**config.mk**
```make
export PLATFORM = ihp-sg13g2
export DESIGN_NAME = multibyte_add_sequencer
export DESIGN_NICKNAME = d
export VERILOG_FILES = /design/src/rtl/multibyte_add_sequencer.sv
export SDC_FILE = /design/constraint.sdc
export NUM_CORES = 1
export LEC_CHECK = 0
export BUFFER_PORTS_ARGS = -buffer_cell sg13g2_buf_2
export CORE_MARGIN = 35
export CORE_UTILIZATION = 47
export CTS_CLUSTER_DIAMETER = 150
export DETAILED_ROUTE_END_ITERATION = 7
export PLACE_DENSITY = 0.75
export SKIP_LAST_GASP = 1
export SLEW_MARGIN = 30
export SYNTH_ARGS = -nofsm -noshare
export SYNTH_HDL_FRONTEND = slang
export SYNTH_SLANG_ARGS = --single-unit
```
**constraint.sdc**
```tcl
create_clock -name clk -period 1 [get_ports clk]
set_input_delay 0.2 -clock clk [delete_from_list [all_inputs] [get_ports clk]]
set_output_delay 0.2 -clock clk [all_outputs]
set_load 0.03 [all_outputs]
```
**src/rtl/multibyte_add_sequencer.sv**
```systemverilog
// -----------------------------------------------------------------------------
// multibyte_add_sequencer
//
// Performs one unsigned add of 8*NBYTES bits by stepping an external clocked
// 8-bit byte adder through the operand bytes, least-significant byte first.
// Each byte step holds its operands for ADDER_LAT+1 cycles. At the last edge of
// the step the byte sum is captured into the wide result, and the carry-out is
// forwarded as the carry-in of the next byte.
//
// Ports
//   clk, rst_n              clock, asynchronous active-low reset
//   start_valid/ready       request handshake (ready only while idle)
//   op_a, op_b, op_cin      wide operands and carry into byte 0
//   add_a, add_b, add_cin   byte operands driven to the byte adder
//   add_sum, add_cout       byte adder result
//   res_valid/ready         result handshake
//   res_sum, res_cout       assembled sum (mod 2^(8*NBYTES)) and final carry
//
// Every output comes straight from a flop, so there is no combinational path
// from any input to any output.
// -----------------------------------------------------------------------------
module multibyte_add_sequencer #(
  parameter int NBYTES    = 4,
  parameter int ADDER_LAT = 1
) (
  input  logic                clk,
  input  logic                rst_n,
  input  logic                start_valid,
  output logic                start_ready,
  input  logic [8*NBYTES-1:0] op_a,
  input  logic [8*NBYTES-1:0] op_b,
  input  logic                op_cin,
  output logic [7:0]          add_a,
  output logic [7:0]          add_b,
  output logic                add_cin,
  input  logic [7:0]          add_sum,
  input  logic                add_cout,
  output logic                res_valid,
  input  logic                res_ready,
  output logic [8*NBYTES-1:0] res_sum,
  output logic                res_cout
);

  localparam int W  = 8 * NBYTES;
  localparam int KW = (NBYTES > 1) ? $clog2(NBYTES) : 1;
  localparam int SW = (ADDER_LAT > 0) ? $clog2(ADDER_LAT + 1) : 1;
  localparam logic [KW-1:0] K_LAST = KW'(NBYTES - 1);
  localparam logic [SW-1:0] S_LAST = SW'(ADDER_LAT);

  typedef enum logic [1:0] {
    S_IDLE,
    S_RUN,
    S_DONE
  } state_t;

  state_t          r_state, w_state;
  logic [W-1:0]    r_a, w_a;
  logic [W-1:0]    r_b, w_b;
  logic [KW-1:0]   r_k, w_k;
  logic [SW-1:0]   r_step, w_step;
  logic [7:0]      r_add_a, w_add_a;
  logic [7:0]      r_add_b, w_add_b;
  logic            r_add_cin, w_add_cin;
  logic [W-1:0]    r_res_sum, w_res_sum;
  logic            r_res_cout, w_res_cout;
  logic            r_res_valid, w_res_valid;
  logic            r_start_ready, w_start_ready;

  // Next-state and next-output logic.
  always_comb begin
    // NOTE: every signal gets a default first so no path through the case
    // leaves one unassigned, which would otherwise infer a latch.
    w_state    = r_state;
    w_a        = r_a;
    w_b        = r_b;
    w_k        = r_k;
    w_step     = r_step;
    w_add_a    = r_add_a;
    w_add_b    = r_add_b;
    w_add_cin  = r_add_cin;
    w_res_sum  = r_res_sum;
    w_res_cout = r_res_cout;

    unique case (r_state)
      S_IDLE: begin
        if (start_valid) begin
          w_state   = S_RUN;
          w_a       = op_a;
          w_b       = op_b;
          w_k       = '0;
          w_step    = '0;
          w_add_a   = op_a[7:0];
          w_add_b   = op_b[7:0];
          w_add_cin = op_cin;
        end
      end

      S_RUN: begin
        if (r_step != S_LAST) begin
          w_step = r_step + 1'b1;
        end else begin
          // Last edge of this byte step: the adder result is valid now.
          w_step = '0;
          w_res_sum[8*r_k +: 8] = add_sum;
          if (r_k != K_LAST) begin
            w_k       = r_k + 1'b1;
            w_add_a   = r_a[8*w_k +: 8];
            w_add_b   = r_b[8*w_k +: 8];
            w_add_cin = add_cout;
          end else begin
            w_k        = '0;
            w_res_cout = add_cout;
            w_state    = S_DONE;
            w_add_a    = '0;
            w_add_b    = '0;
            w_add_cin  = 1'b0;
          end
        end
      end

      S_DONE: begin
        if (res_ready) w_state = S_IDLE;
      end

      default: w_state = S_IDLE;
    endcase

    // Handshake flags are registered decodes of the next state.
    w_start_ready = (w_state == S_IDLE);
    w_res_valid   = (w_state == S_DONE);
  end

  // State register.
  always_ff @(posedge clk or negedge rst_n) begin
    // NOTE: the operand latches are plain data registers but are reset anyway,
    // so an abandoned operation leaves nothing behind for the next request.
    if (!rst_n) begin
      r_state       <= S_IDLE;
      r_a           <= '0;
      r_b           <= '0;
      r_k           <= '0;
      r_step        <= '0;
      r_add_a       <= '0;
      r_add_b       <= '0;
      r_add_cin     <= 1'b0;
      r_res_sum     <= '0;
      r_res_cout    <= 1'b0;
      r_res_valid   <= 1'b0;
      r_start_ready <= 1'b1;
    end else begin
      // NOTE: non-blocking assignments so every flop samples the values from
      // before this edge, independent of statement order.
      r_state       <= w_state;
      r_a           <= w_a;
      r_b           <= w_b;
      r_k           <= w_k;
      r_step        <= w_step;
      r_add_a       <= w_add_a;
      r_add_b       <= w_add_b;
      r_add_cin     <= w_add_cin;
      r_res_sum     <= w_res_sum;
      r_res_cout    <= w_res_cout;
      r_res_valid   <= w_res_valid;
      r_start_ready <= w_start_ready;
    end
  end

  assign start_ready = r_start_ready;
  assign add_a       = r_add_a;
  assign add_b       = r_add_b;
  assign add_cin     = r_add_cin;
  assign res_valid   = r_res_valid;
  assign res_sum     = r_res_sum;
  assign res_cout    = r_res_cout;

endmodule

```
==> results of run 1 <==
critical path: cells and delay by family, from the launching register on:
| kind | cells | cell delay (ns) |
|---|---|---|
| multiplexers | 1 | 0.16 |
| flip-flops | 1 | 0.20 |
| buffers and inverters | 2 | 0.21 |
| AND/OR/NAND/NOR | 3 | 0.32 |
layout by cell type, fill, tap and decap left out, types with 3 or more instances in the layout:
cell,count
o21ai_1,19
buf_8,33
dfrbpq_2,3
a221oi_1,8
a21o_1,3
buf_4,10
buf_1,33
a21oi_1,11
nand2_1,11
nor2b_2,3
mux2_1,97
nor2_1,4
dfrbpq_1,101
buf_2,144
a22oi_1,17
inv_1,19
nor3_2,3
worst max-delay path by stage:
stage / startpoint / end / slack, ns / cells past startpoint
after global routing: r_state[0]$_DFF_PN0_ / add_a[4]$_DFFE_PN0P_ / -0.08 / 7
after detailed placement: res_valid$_DFF_PN0_ / add_b[0]$_DFFE_PN0P_ / -0.06 / 6
after CTS: res_valid$_DFF_PN0_ / add_b[0]$_DFFE_PN0P_ / 0.0007 / 6
after global placement: res_valid$_DFF_PN0_ / add_b[0]$_DFFE_PN0P_ / -0.03 / 6
final: r_state[0]$_DFF_PN0_ / res_sum[7]$_DFFE_PN0P_ / -0.004 / 6
after floorplan: res_valid$_DFF_PN0_ / res_sum[0]$_DFFE_PN0P_ / -0.07 / 5
sequential cells by signal, indices dropped and copies added, names as in the netlist:
register,count
start_ready,1
r_k,2
res_valid,1
r_b,24
add_b,8
r_step,1
add_cin,1
res_cout,1
r_state,1
res_sum,32
r_a,24
add_a,8
logic make-up (layout without fill, tap and decap cells):
family / after synthesis / count (layout) / synth area share, %
AO/OA/AOI/OAI: 59 / 59 / 7.82
buffers and inverters: 29 / 240 / 2.91
flip-flops: 104 / 104 / 63.9
multiplexers: 97 / 97 / 22.1
AND/OR/NAND/NOR: 29 / 29 / 3.30
per-stage QoR:
| step | util [%] | total power (uW) | area, um2 |
|---|---|---|---|
| finish | 64.0 | 17800 | 10400 |
| global route | 64.0 | 18600 | 10400 |
| global placement | 60.1 | 15200 | 9750 |
| floorplan | - | 12900 | 7990 |
| CTS | 63.6 | 17800 | 10300 |
| detailed placement | 60.1 | 15300 | 9750 |
routing by layer:
layer   part of all wire, %  vias up  GRT usage, %
Metal1                    -     1645             -
Metal3                   50       39          10.9
Metal2                   49     1472          14.0
Metal4                  1.0        0             0
Metal5                    0        -             0
power groups by stage:
| stage | logic [uW] | clock network [uW] | registers (uW) |
|---|---|---|---|
| global route | 6660 | 2520 | 9410 |
| detailed placement | 6020 | 0 | 9320 |
| CTS | 6170 | 2360 | 9270 |
| floorplan | 2880 | 0 | 9980 |
| finish | 6220 | 2330 | 9240 |
| global placement | 5900 | 0 | 9250 |
area by class of cell:
type	instances	area (um2)
Fill cell	763	5840
Sequential cell	104	5100
Multi-Input combinational cell	185	2670
Timing Repair Buffer	197	2070
Clock buffer	24	443
Inverter	11	59.9
Clock inverter	8	43.5
repair_timing:
action | CTS | global route
endpoints found under the setup margin | 37 | 90
resized for setup | 7 | 15
setup buffers | 2 | 3
pin swaps | 1 | 6
==> metrics.txt, run 1 <==
hold path cells=2; WHS=about 0.046 ns; part of the power in combinational logic=approximately a third; DRC Markers=0; Metal2 WL=9200 um; antenna-violating nets left=0; Well Taps=0; critical path required time=~1.2 ns; Pwr Density=approximately 1700 mW/mm2; hold path endpoint=r_b[17]$_DFFE_PN0P_; YS warnings=1; average size of a mapped cell=25.1 um2; Synth area leaders=dfrbpq_1 64%, mux2_1 22%, a22oi_1 2.3%; Fin Clk Skew=about 0.007 ns; largest stage delay on the critical path=approximately 0.20 ns; Worst Reg2Reg Path Length in Cells=6; clk root buf=buf_4; die area=between 0.04 and 0.05 mm2; outcome=finished with violations; prevailing post-synth register cell=dfrbpq_1; switching share of power=between 20% and 30%; Die Ht=about 200 um; failing checks=fanout limit, setup timing; cell taking the most area after synthesis=dfrbpq_1; Least-Margin Pin Slew=between 0.2 and 0.25 ns; die width=200 um; first-pass GRT wire length=approximately 27,000 um; FF+latch count, synth=104; PnR worst setup slack=-0.00449 ns; RSZ-0062 raised after global routing=yes; # port buffers=roughly 130; Max H-tree Level=4; Tmin final=approximately 1 ns; drt wl/cell=35.2 um; Hold WC Path Type=in -> reg; fin cells=~530; Worst setup EP type=flip-flop; count leader, synth=dfrbpq_1; fmax=between 900 and 1000 MHz; Core Footprint=between 0.015 and 0.02 mm2; largest fanout on the critical path=8; layout cell share with drive strength beyond 1=between 30% and 40%; starting density of the core=just under 50%; Worst path most repeated cell=buf_8; Syn Nets=approximately 400; clock share of power=13.1%; R2R Path End=res_sum[7]$_DFFE_PN0P_; Int Power=13,000 uW; worst hold start=op_b[17]; R2R Setup Slk=-0.004 ns; Routed Wire Length=18,600 um; synthesis-to-layout area growth=30.2%; Final period util=100%; Setup TNS Final=-0.00657 ns; sequential cell area fraction in the yosys report=a little under two thirds; n_diodes=0; CP Cell Sequence=nor2b_2 > nand2_2 > buf_8 > nor3_2 > buf_8 > mux2_1; routed vias/inst=5.97; DRT iter0 DRCs=123; via count=roughly 3,200; Final Hold Viols=0; insertion delay to the later sink of the worst-skew pair=~0.34 ns; Switch Pwr=4830 uW; TritonCTS clock tree=built; crit start category=flip-flop; total CTS buffers=17; Peak VDD IR=roughly 0.014 V; hold_buf cts=0; Worst slew margin=91.1%; Metal4 WL=~190 um; slowest CP cell=dfrbpq_2; Yosys top cell area share=between 60% and 70%; GRT Total Usage=just over 6%; Final Max Tran Viols=0; setup violation total in the final timing report=3; std cell rows=33; top cells by count, synth=104 x dfrbpq_1, 97 x mux2_1, 19 x o21ai_1, 17 x a22oi_1; gr ovfl total=0; Sequential Power Share=a little over half; Setup CP Type=reg -> reg; initial antenna violation count=0; reg2reg start=r_state[0]$_DFF_PN0_; Place WS=-0.0628 ns; largest net degree at the start of global routing=17; I/O pins=130; post-synth cell types=23; DP HPWL=~15,000 um; drt first pass iters=4; number of global-route vias before repair=roughly 3,500; nets=between 500 and 600; crit path DAT=around 1.2 ns; Post-Syn Instances=318; Routed Metal3 length=approximately 9300 um; Max-Cap Viols=0; CTS clk-pin slew, worst paths=around 0.040 ns; clk sinks=104; GP Congestion=about 0.58; Leak=between 0.4 and 0.5 uW; placed insts=~500; synthesized area=~0.0080 mm2; Clock Path Buffers=2; max-fanout violation count=1
(Power assumes the default switching activity.)
==> run 2: changes to the inputs <==
==> constraint.sdc (replaced) <==
create_clock -name clk -period 1 [get_ports clk]
set_input_delay 0.1 -clock clk [delete_from_list [all_inputs] [get_ports clk]]
set_output_delay 0.1 -clock clk [all_outputs]
set_load 0.03 [all_outputs]
==> run 2 against run 1 <==
  * The flow finishes with violations (hold timing, fanout limit, setup timing)
  * Die area stayed put
  * Power is 0.46% higher
  * Critical path depth stayed put
  * Clock skew is 0.00095 ns lower
  * Via count is 11% higher
  * Fmax is 2.9% lower
  * First-iteration DRC count is 6.5% higher
  * Core utilization is 6.9 points higher
  * Non-clock buffer count is 79 higher
  * Worst hold slack worse by 0.065 ns
  * Sequential power hardly changed
  * Sequential share of layout area is 4.8 points lower
  * Largest power group unchanged
==> metrics.txt, run 2 (synthesis results as in run 1) <==
insertion delay to the later sink of the worst-skew pair=0.34 ns (about the same); final instance area=0.0115 mm2 (+11%); # fillers=657 (-14%); max FFs per register=32 (unchanged); largest fanout on the critical path=8 (unchanged); die width=200 um (unchanged); total CTS buffers=17 (unchanged); synthesis-to-layout area growth=44.3%; R2R Path End=res_sum[2]$_DFFE_PN0P_; setup violation total in the final timing report=8 (+5); Tmin final=1.03 ns (+0.0303 ns); DRT iter0 DRCs=131 (+6.5%); I/O pins=130 (unchanged); slowest CP cell=dfrbpq_2; Clock Path Buffers=2 (unchanged); worst hold start=add_sum[2]; Setup TNS Final=-0.229 ns (-0.222 ns); routed vias/inst=5.76 (-3.5%); Setup CP Type=reg -> reg; Top delay family on crit path=simple AND/OR/NAND/NOR gates; Worst path most repeated cell=buf_8; antenna-violating nets left=0 (unchanged); Fin Clk Skew=0.00609 ns (-0.000952 ns); Worst setup EP type=flip-flop; Worst slew margin=91.3% (+0.23 points); RSZ-0062 raised after global routing=yes; max-fanout violation count=1 (unchanged); Final Hold Viols=4 (+4); post-place instance area=0.00965 mm2 (-1.0%); Core Footprint=0.0162 mm2 (unchanged); R2R Setup Slk=-0.03 ns (-0.03 ns); failing checks=hold timing, fanout limit, setup timing; Final period util=103% (+3.0 points); largest stage delay on the critical path=0.19 ns (about the same); most frequent cells in the layout=147 x buf_2, 101 x dfrbpq_1, 97 x mux2_1, 73 x dlygate4sd3_1, 44 x buf_1; Sequential Area=0.00510 mm2 (unchanged); hold path endpoint=res_sum[26]$_DFFE_PN0P_; drt first pass iters=4 (unchanged); initial antenna violation count=0 (unchanged); PnR worst setup slack=-0.0348 ns (-0.0303 ns); first-pass GRT wire length=28,900 um (+9.0%); gr ovfl total=0 (unchanged); GRT Total Usage=6.63% (+0.48 points); std cell rows=33 (unchanged); fmax=966 MHz (-2.9%); Max H-tree Level=4 (unchanged); largest net degree at the start of global routing=17 (unchanged); Final Max Tran Viols=0 (unchanged); outcome=finished with violations; Max-Cap Viols=0 (unchanged); crit start category=flip-flop; fin cells=608 (+15%); DRC Markers=0 (unchanged); post-layout util=70.9% (+6.9 points); die area=0.0401 mm2 (unchanged); hold path cells=2 (unchanged); TritonCTS clock tree=built; Least-Margin Pin Slew=0.219 ns (-0.00577 ns); drt wl/cell=32.9 um (-6.6%); crit path buf inv count=2 (unchanged); layout cell share with drive strength beyond 1=32.4% (-5.8 points); CTS clk-pin slew, worst paths=0.04 ns (about the same); Pwr Density=1550 mW/mm2 (-9.3%); Peak VDD IR=0.0349 V (+140%); starting density of the core=49.1% (unchanged); clk root buf=buf_4; placed insts=494 (+0.41%); clk sinks=104 (unchanged); n_diodes=0 (unchanged); nets=673 (+13%); Well Taps=0 (unchanged); critical path required time=1.22 ns (about the same); Die Ht=200 um (unchanged); reg2reg start=r_state[0]$_DFF_PN0_; Leak=0.411 uW (-8.7%); via count=3,502 (+11%); GP Congestion=0.575 (-0.74%); Worst Reg2Reg Path Length in Cells=6 (unchanged); commonest non-fill, non-tap cell in the layout=buf_2; CP Cell Sequence=nor2b_2 > nand2_2 > buf_8 > nor3_2 > buf_8 > mux2_1; number of global-route vias before repair=3,779 (+9.4%); area taken by multi-input logic gates=0.00266 mm2 (-0.14%); Routed Wire Length=20,000 um (+7.3%); DP HPWL=14,900 um (-1.4%); WHS=-0.0189 ns (-0.0650 ns); # port buffers=129 (unchanged); Hold WC Path Type=in -> reg; crit path DAT=1.25 ns (+0.03 ns)
[run 2: routing by layer]
metal | GRT usage (%) | wire, um | vias up
Metal3 | 10.8 | 9220 | 75
Metal2 | 16.3 | 10500 | 1623
Metal1 | - | - | 1804
Metal5 | 0 | 0 | -
Metal4 | 0 | 317 | 0
[run 2: cell type report]
class	count	share of cell area, %
timing repair buffer	276	27.8
inverter	11	0.520
sequential	104	44.3
multi-input combinational	185	23.1
clock inverter	8	0.378
clock buffer	24	3.85
[run 2: where the power goes]
group          internal (uW)  total (uW)  switching (uW)
logic                   3200        6280            3080
clock network           1310        2340            1020
registers               8510        9250             733
[run 2: how the worst max path moves through the flow]
| stage | from | endpoint | depth (start not counted) |
|---|---|---|---|
| floorplan | res_valid$_DFF_PN0_ | res_sum[0]$_DFFE_PN0P_ | 5 |
| global placement | r_state[0]$_DFF_PN0_ | res_sum[26]$_DFFE_PN0P_ | 5 |
| detailed placement | r_state[0]$_DFF_PN0_ | res_sum[27]$_DFFE_PN0P_ | 5 |
| CTS | r_state[0]$_DFF_PN0_ | res_sum[2]$_DFFE_PN0P_ | 7 |
| global route | r_state[0]$_DFF_PN0_ | res_sum[2]$_DFFE_PN0P_ | 6 |
| finish | r_state[0]$_DFF_PN0_ | res_sum[2]$_DFFE_PN0P_ | 6 |
[run 2: timing repair]
action	in CTS	in global routing
endpoints found under the hold margin	94	8
setup buffers	4	7
hold buffers	69	4
endpoints found under the setup margin	45	78
pin swaps	3	3
resized for setup	8	20
[run 2: stage by stage]
step	power (uW)	setup slack (ns)
3_5_place_dp	15200	-0.0482
4_1_cts	17800	-0.0593
5_1_grt	18700	-0.0703
6_report	17900	-0.0348
2_1_floorplan	12900	-0.0686
3_3_place_gp	15000	-0.0190
==> run 3: changes to the inputs <==
--- a/config.mk
+++ b/config.mk
@@ -5,12 +5,13 @@
 export SDC_FILE = /design/constraint.sdc
 export NUM_CORES = 1
 export LEC_CHECK = 0
-export BUFFER_PORTS_ARGS = -buffer_cell sg13g2_buf_2
+export BUFFER_PORTS_ARGS = -buffer_cell sg13g2_buf_4
+export CAP_MARGIN = 40
 export CORE_MARGIN = 35
-export CORE_UTILIZATION = 47
+export CORE_UTILIZATION = 52
 export CTS_CLUSTER_DIAMETER = 150
 export DETAILED_ROUTE_END_ITERATION = 7
-export PLACE_DENSITY = 0.75
+export PLACE_DENSITY = 0.79
 export SKIP_LAST_GASP = 1
 export SLEW_MARGIN = 30
 export SYNTH_ARGS = -nofsm -noshare
==> constraint.sdc (replaced) <==
create_clock -name clk -period 1.1 [get_ports clk]
set_input_delay 0.11 -clock clk [delete_from_list [all_inputs] [get_ports clk]]
set_output_delay 0.11 -clock clk [all_outputs]
set_load 0.03 [all_outputs]
==> run 3 against run 2 <==
  * The flow finishes with violations (fanout limit)
  * Largest cell class unchanged
  * Count of clock-buffer cells in the layout is 7 lower
  * Design area is 3.0% higher
  * Worst hold slack better by 0.035 ns
  * Clock power is 15% lower
  * Highest routed layer unchanged
==> metrics.txt, run 3 (synthesis results as in run 1) <==
crit path DAT=1.26 ns (about the same); Worst Reg2Reg Path Length in Cells=5 (-1); gr ovfl total=0 (unchanged); Final period util=95.1% (-8.4 points); Metal2 WL=10,700 um (+1.7%); drt first pass iters=4 (unchanged); Core Footprint=0.0149 mm2 (-8.0%); reg2reg start=r_state[0]$_DFF_PN0_; setup violation total in the final timing report=0 (-8); synthesis-to-layout area growth=48.6%; Clock Path Buffers=2 (unchanged); Die Ht=194 um (-3.2%); std cell rows=32 (-3.0%); total CTS buffers=17 (unchanged); Routed Wire Length=19,800 um (-1.2%); layout cell share with drive strength beyond 1=31.4% (-0.97 points); Well Taps=0 (unchanged); Final Max Tran Viols=0 (unchanged); failing checks=fanout limit; Routed Metal3 length=8760 um (-5.0%); n_diodes=0 (unchanged); Peak VDD IR=0.0231 V (-34%); first-pass GRT wire length=28,200 um (-2.5%); die area=0.0376 mm2 (-6.3%); largest net degree at the start of global routing=17 (unchanged); DP HPWL=15,100 um (+1.1%); nets=651 (-3.3%); most frequent cells in the layout=138 x buf_4, 104 x dfrbpq_1, 97 x mux2_1, 71 x dlygate4sd3_1, 28 x buf_1; critical path required time=1.31 ns (+0.09 ns); PnR worst setup slack=0.0538 ns (+0.0886 ns); Fin Clk Skew=0.00511 ns (-0.000979 ns); die width=194 um (-3.2%); GRT Total Usage=6.93% (+0.30 points); starting density of the core=53.4% (+4.3 points); overall power=16,300 uW (-9.0%); outcome=finished with violations; # port buffers=129 (unchanged); Max H-tree Level=4 (unchanged); final instance area=0.0119 mm2 (+3.0%); Setup CP Type=reg -> reg; largest fanout on the critical path=8 (unchanged); routed vias/inst=5.84 (+1.4%); TritonCTS clock tree=built; commonest non-fill, non-tap cell in the layout=buf_4; number of global-route vias before repair=3,614 (-4.4%); Leak=0.326 uW (-21%); Least-Margin Pin Slew=0.245 ns (+0.0263 ns); Setup TNS Final=0 ns (+0.229 ns); Tmin final=1.05 ns (+0.0114 ns); initial antenna violation count=0 (unchanged); Worst setup EP type=flip-flop; Pwr Density=1370 mW/mm2 (-12%); Max-Cap Viols=0 (unchanged); Hold WC Path Type=in -> reg; R2R Setup Slk=0.05 ns (+0.09 ns); antenna-violating nets left=0 (unchanged); GP Congestion=0.552 (-4.1%); Worst slew margin=90.2% (-1.0 points); clk root buf=buf_4; DRC Markers=0 (unchanged); via count=3,382 (-3.4%); I/O pins=130 (unchanged); fmax=956 MHz (-1.1%); max-fanout violation count=1 (unchanged); max FFs per register=32 (unchanged); Metal4 WL=366 um (+15%); Final Hold Viols=0 (-4); Place WS=0.0270 ns (+0.0752 ns); drt wl/cell=34.1 um (+3.8%); R2R Path End=r_a[31]$_DFFE_PN0P_; WHS=0.0156 ns (+0.0345 ns); post-place instance area=0.0102 mm2 (+5.8%); Setup crit end=r_a[31]$_DFFE_PN0P_; insertion delay to the later sink of the worst-skew pair=0.34 ns (about the same); CTS clk-pin slew, worst paths=0.04 ns (about the same); clk sinks=104 (unchanged); DRT iter0 DRCs=154 (+18%); CP startpoint=r_state[0]$_DFF_PN0_; crit start category=flip-flop
[run 3: cell count changes in the layout (fill, tap and decap cells not counted), sizes merged]
cell / delta
buf: -27
dlygate4sd3: -2
[run 3: worst max-delay path, cell delays in order, from the launching register on]
cell,delay (ns)
dfrbpq_1,0.21
nand2b_1,0.15
nor2_2,0.11
buf_4,0.16
buf_8,0.11
mux2_1,0.17
[run 3: what timing repair did]
item	4_1_cts	5_1_grt
cloned	0	0
resized for setup	1	9
setup buffers	0	0
hold endpoints to repair	91	5
hold buffers	66	5
pin swaps	0	1
endpoints found under the setup margin	2	28
[run 3: power breakdown]
group / internal, uW / total [uW] / switching (uW)
registers: 7740 / 8460 / 724
clock network: 1120 / 2000 / 881
logic: 3040 / 5790 / 2750
total: 11900 / 16300 / 4350
[run 3: worst min path at each step]
| stage | startpoint | end | cells past startpoint |
|---|---|---|---|
| 6_report | op_a[3] | add_a[3]$_DFFE_PN0P_ | 3 |
| 5_1_grt | op_a[3] | add_a[3]$_DFFE_PN0P_ | 3 |
| 4_1_cts | op_b[7] | add_b[7]$_DFFE_PN0P_ | 3 |
| 3_5_place_dp | add_cin$_DFFE_PN0P_ | add_cin$_DFFE_PN0P_ | 2 |
| 3_3_place_gp | add_a[5]$_DFFE_PN0P_ | add_a[5]$_DFFE_PN0P_ | 2 |
| 2_1_floorplan | rst_n | add_a[0]$_DFFE_PN0P_ | 0 |
[run 3: layer usage]
layer	GRT usage, %	share of wire (%)
Metal2	17.6	54
Metal4	0	1.9
Metal3	10.8	44
Metal5	0	0
[run 3: layout make-up]
cell class | instances | area (um2)
clock inverters | 8 | 43.5
inverters | 11 | 59.9
multi-input cells | 185 | 2660
flip-flops and latches | 104 | 5090
fillers | 491 | 3070
repair buffers | 254 | 3600
clock buffers | 17 | 392
[run 3: metrics by stage]
step	cells	utilization, %
after floorplan	318	-
after global placement	483	68.4
after detailed placement	483	68.4
after CTS	574	78.6
after global routing	579	79.4
final	579	79.4
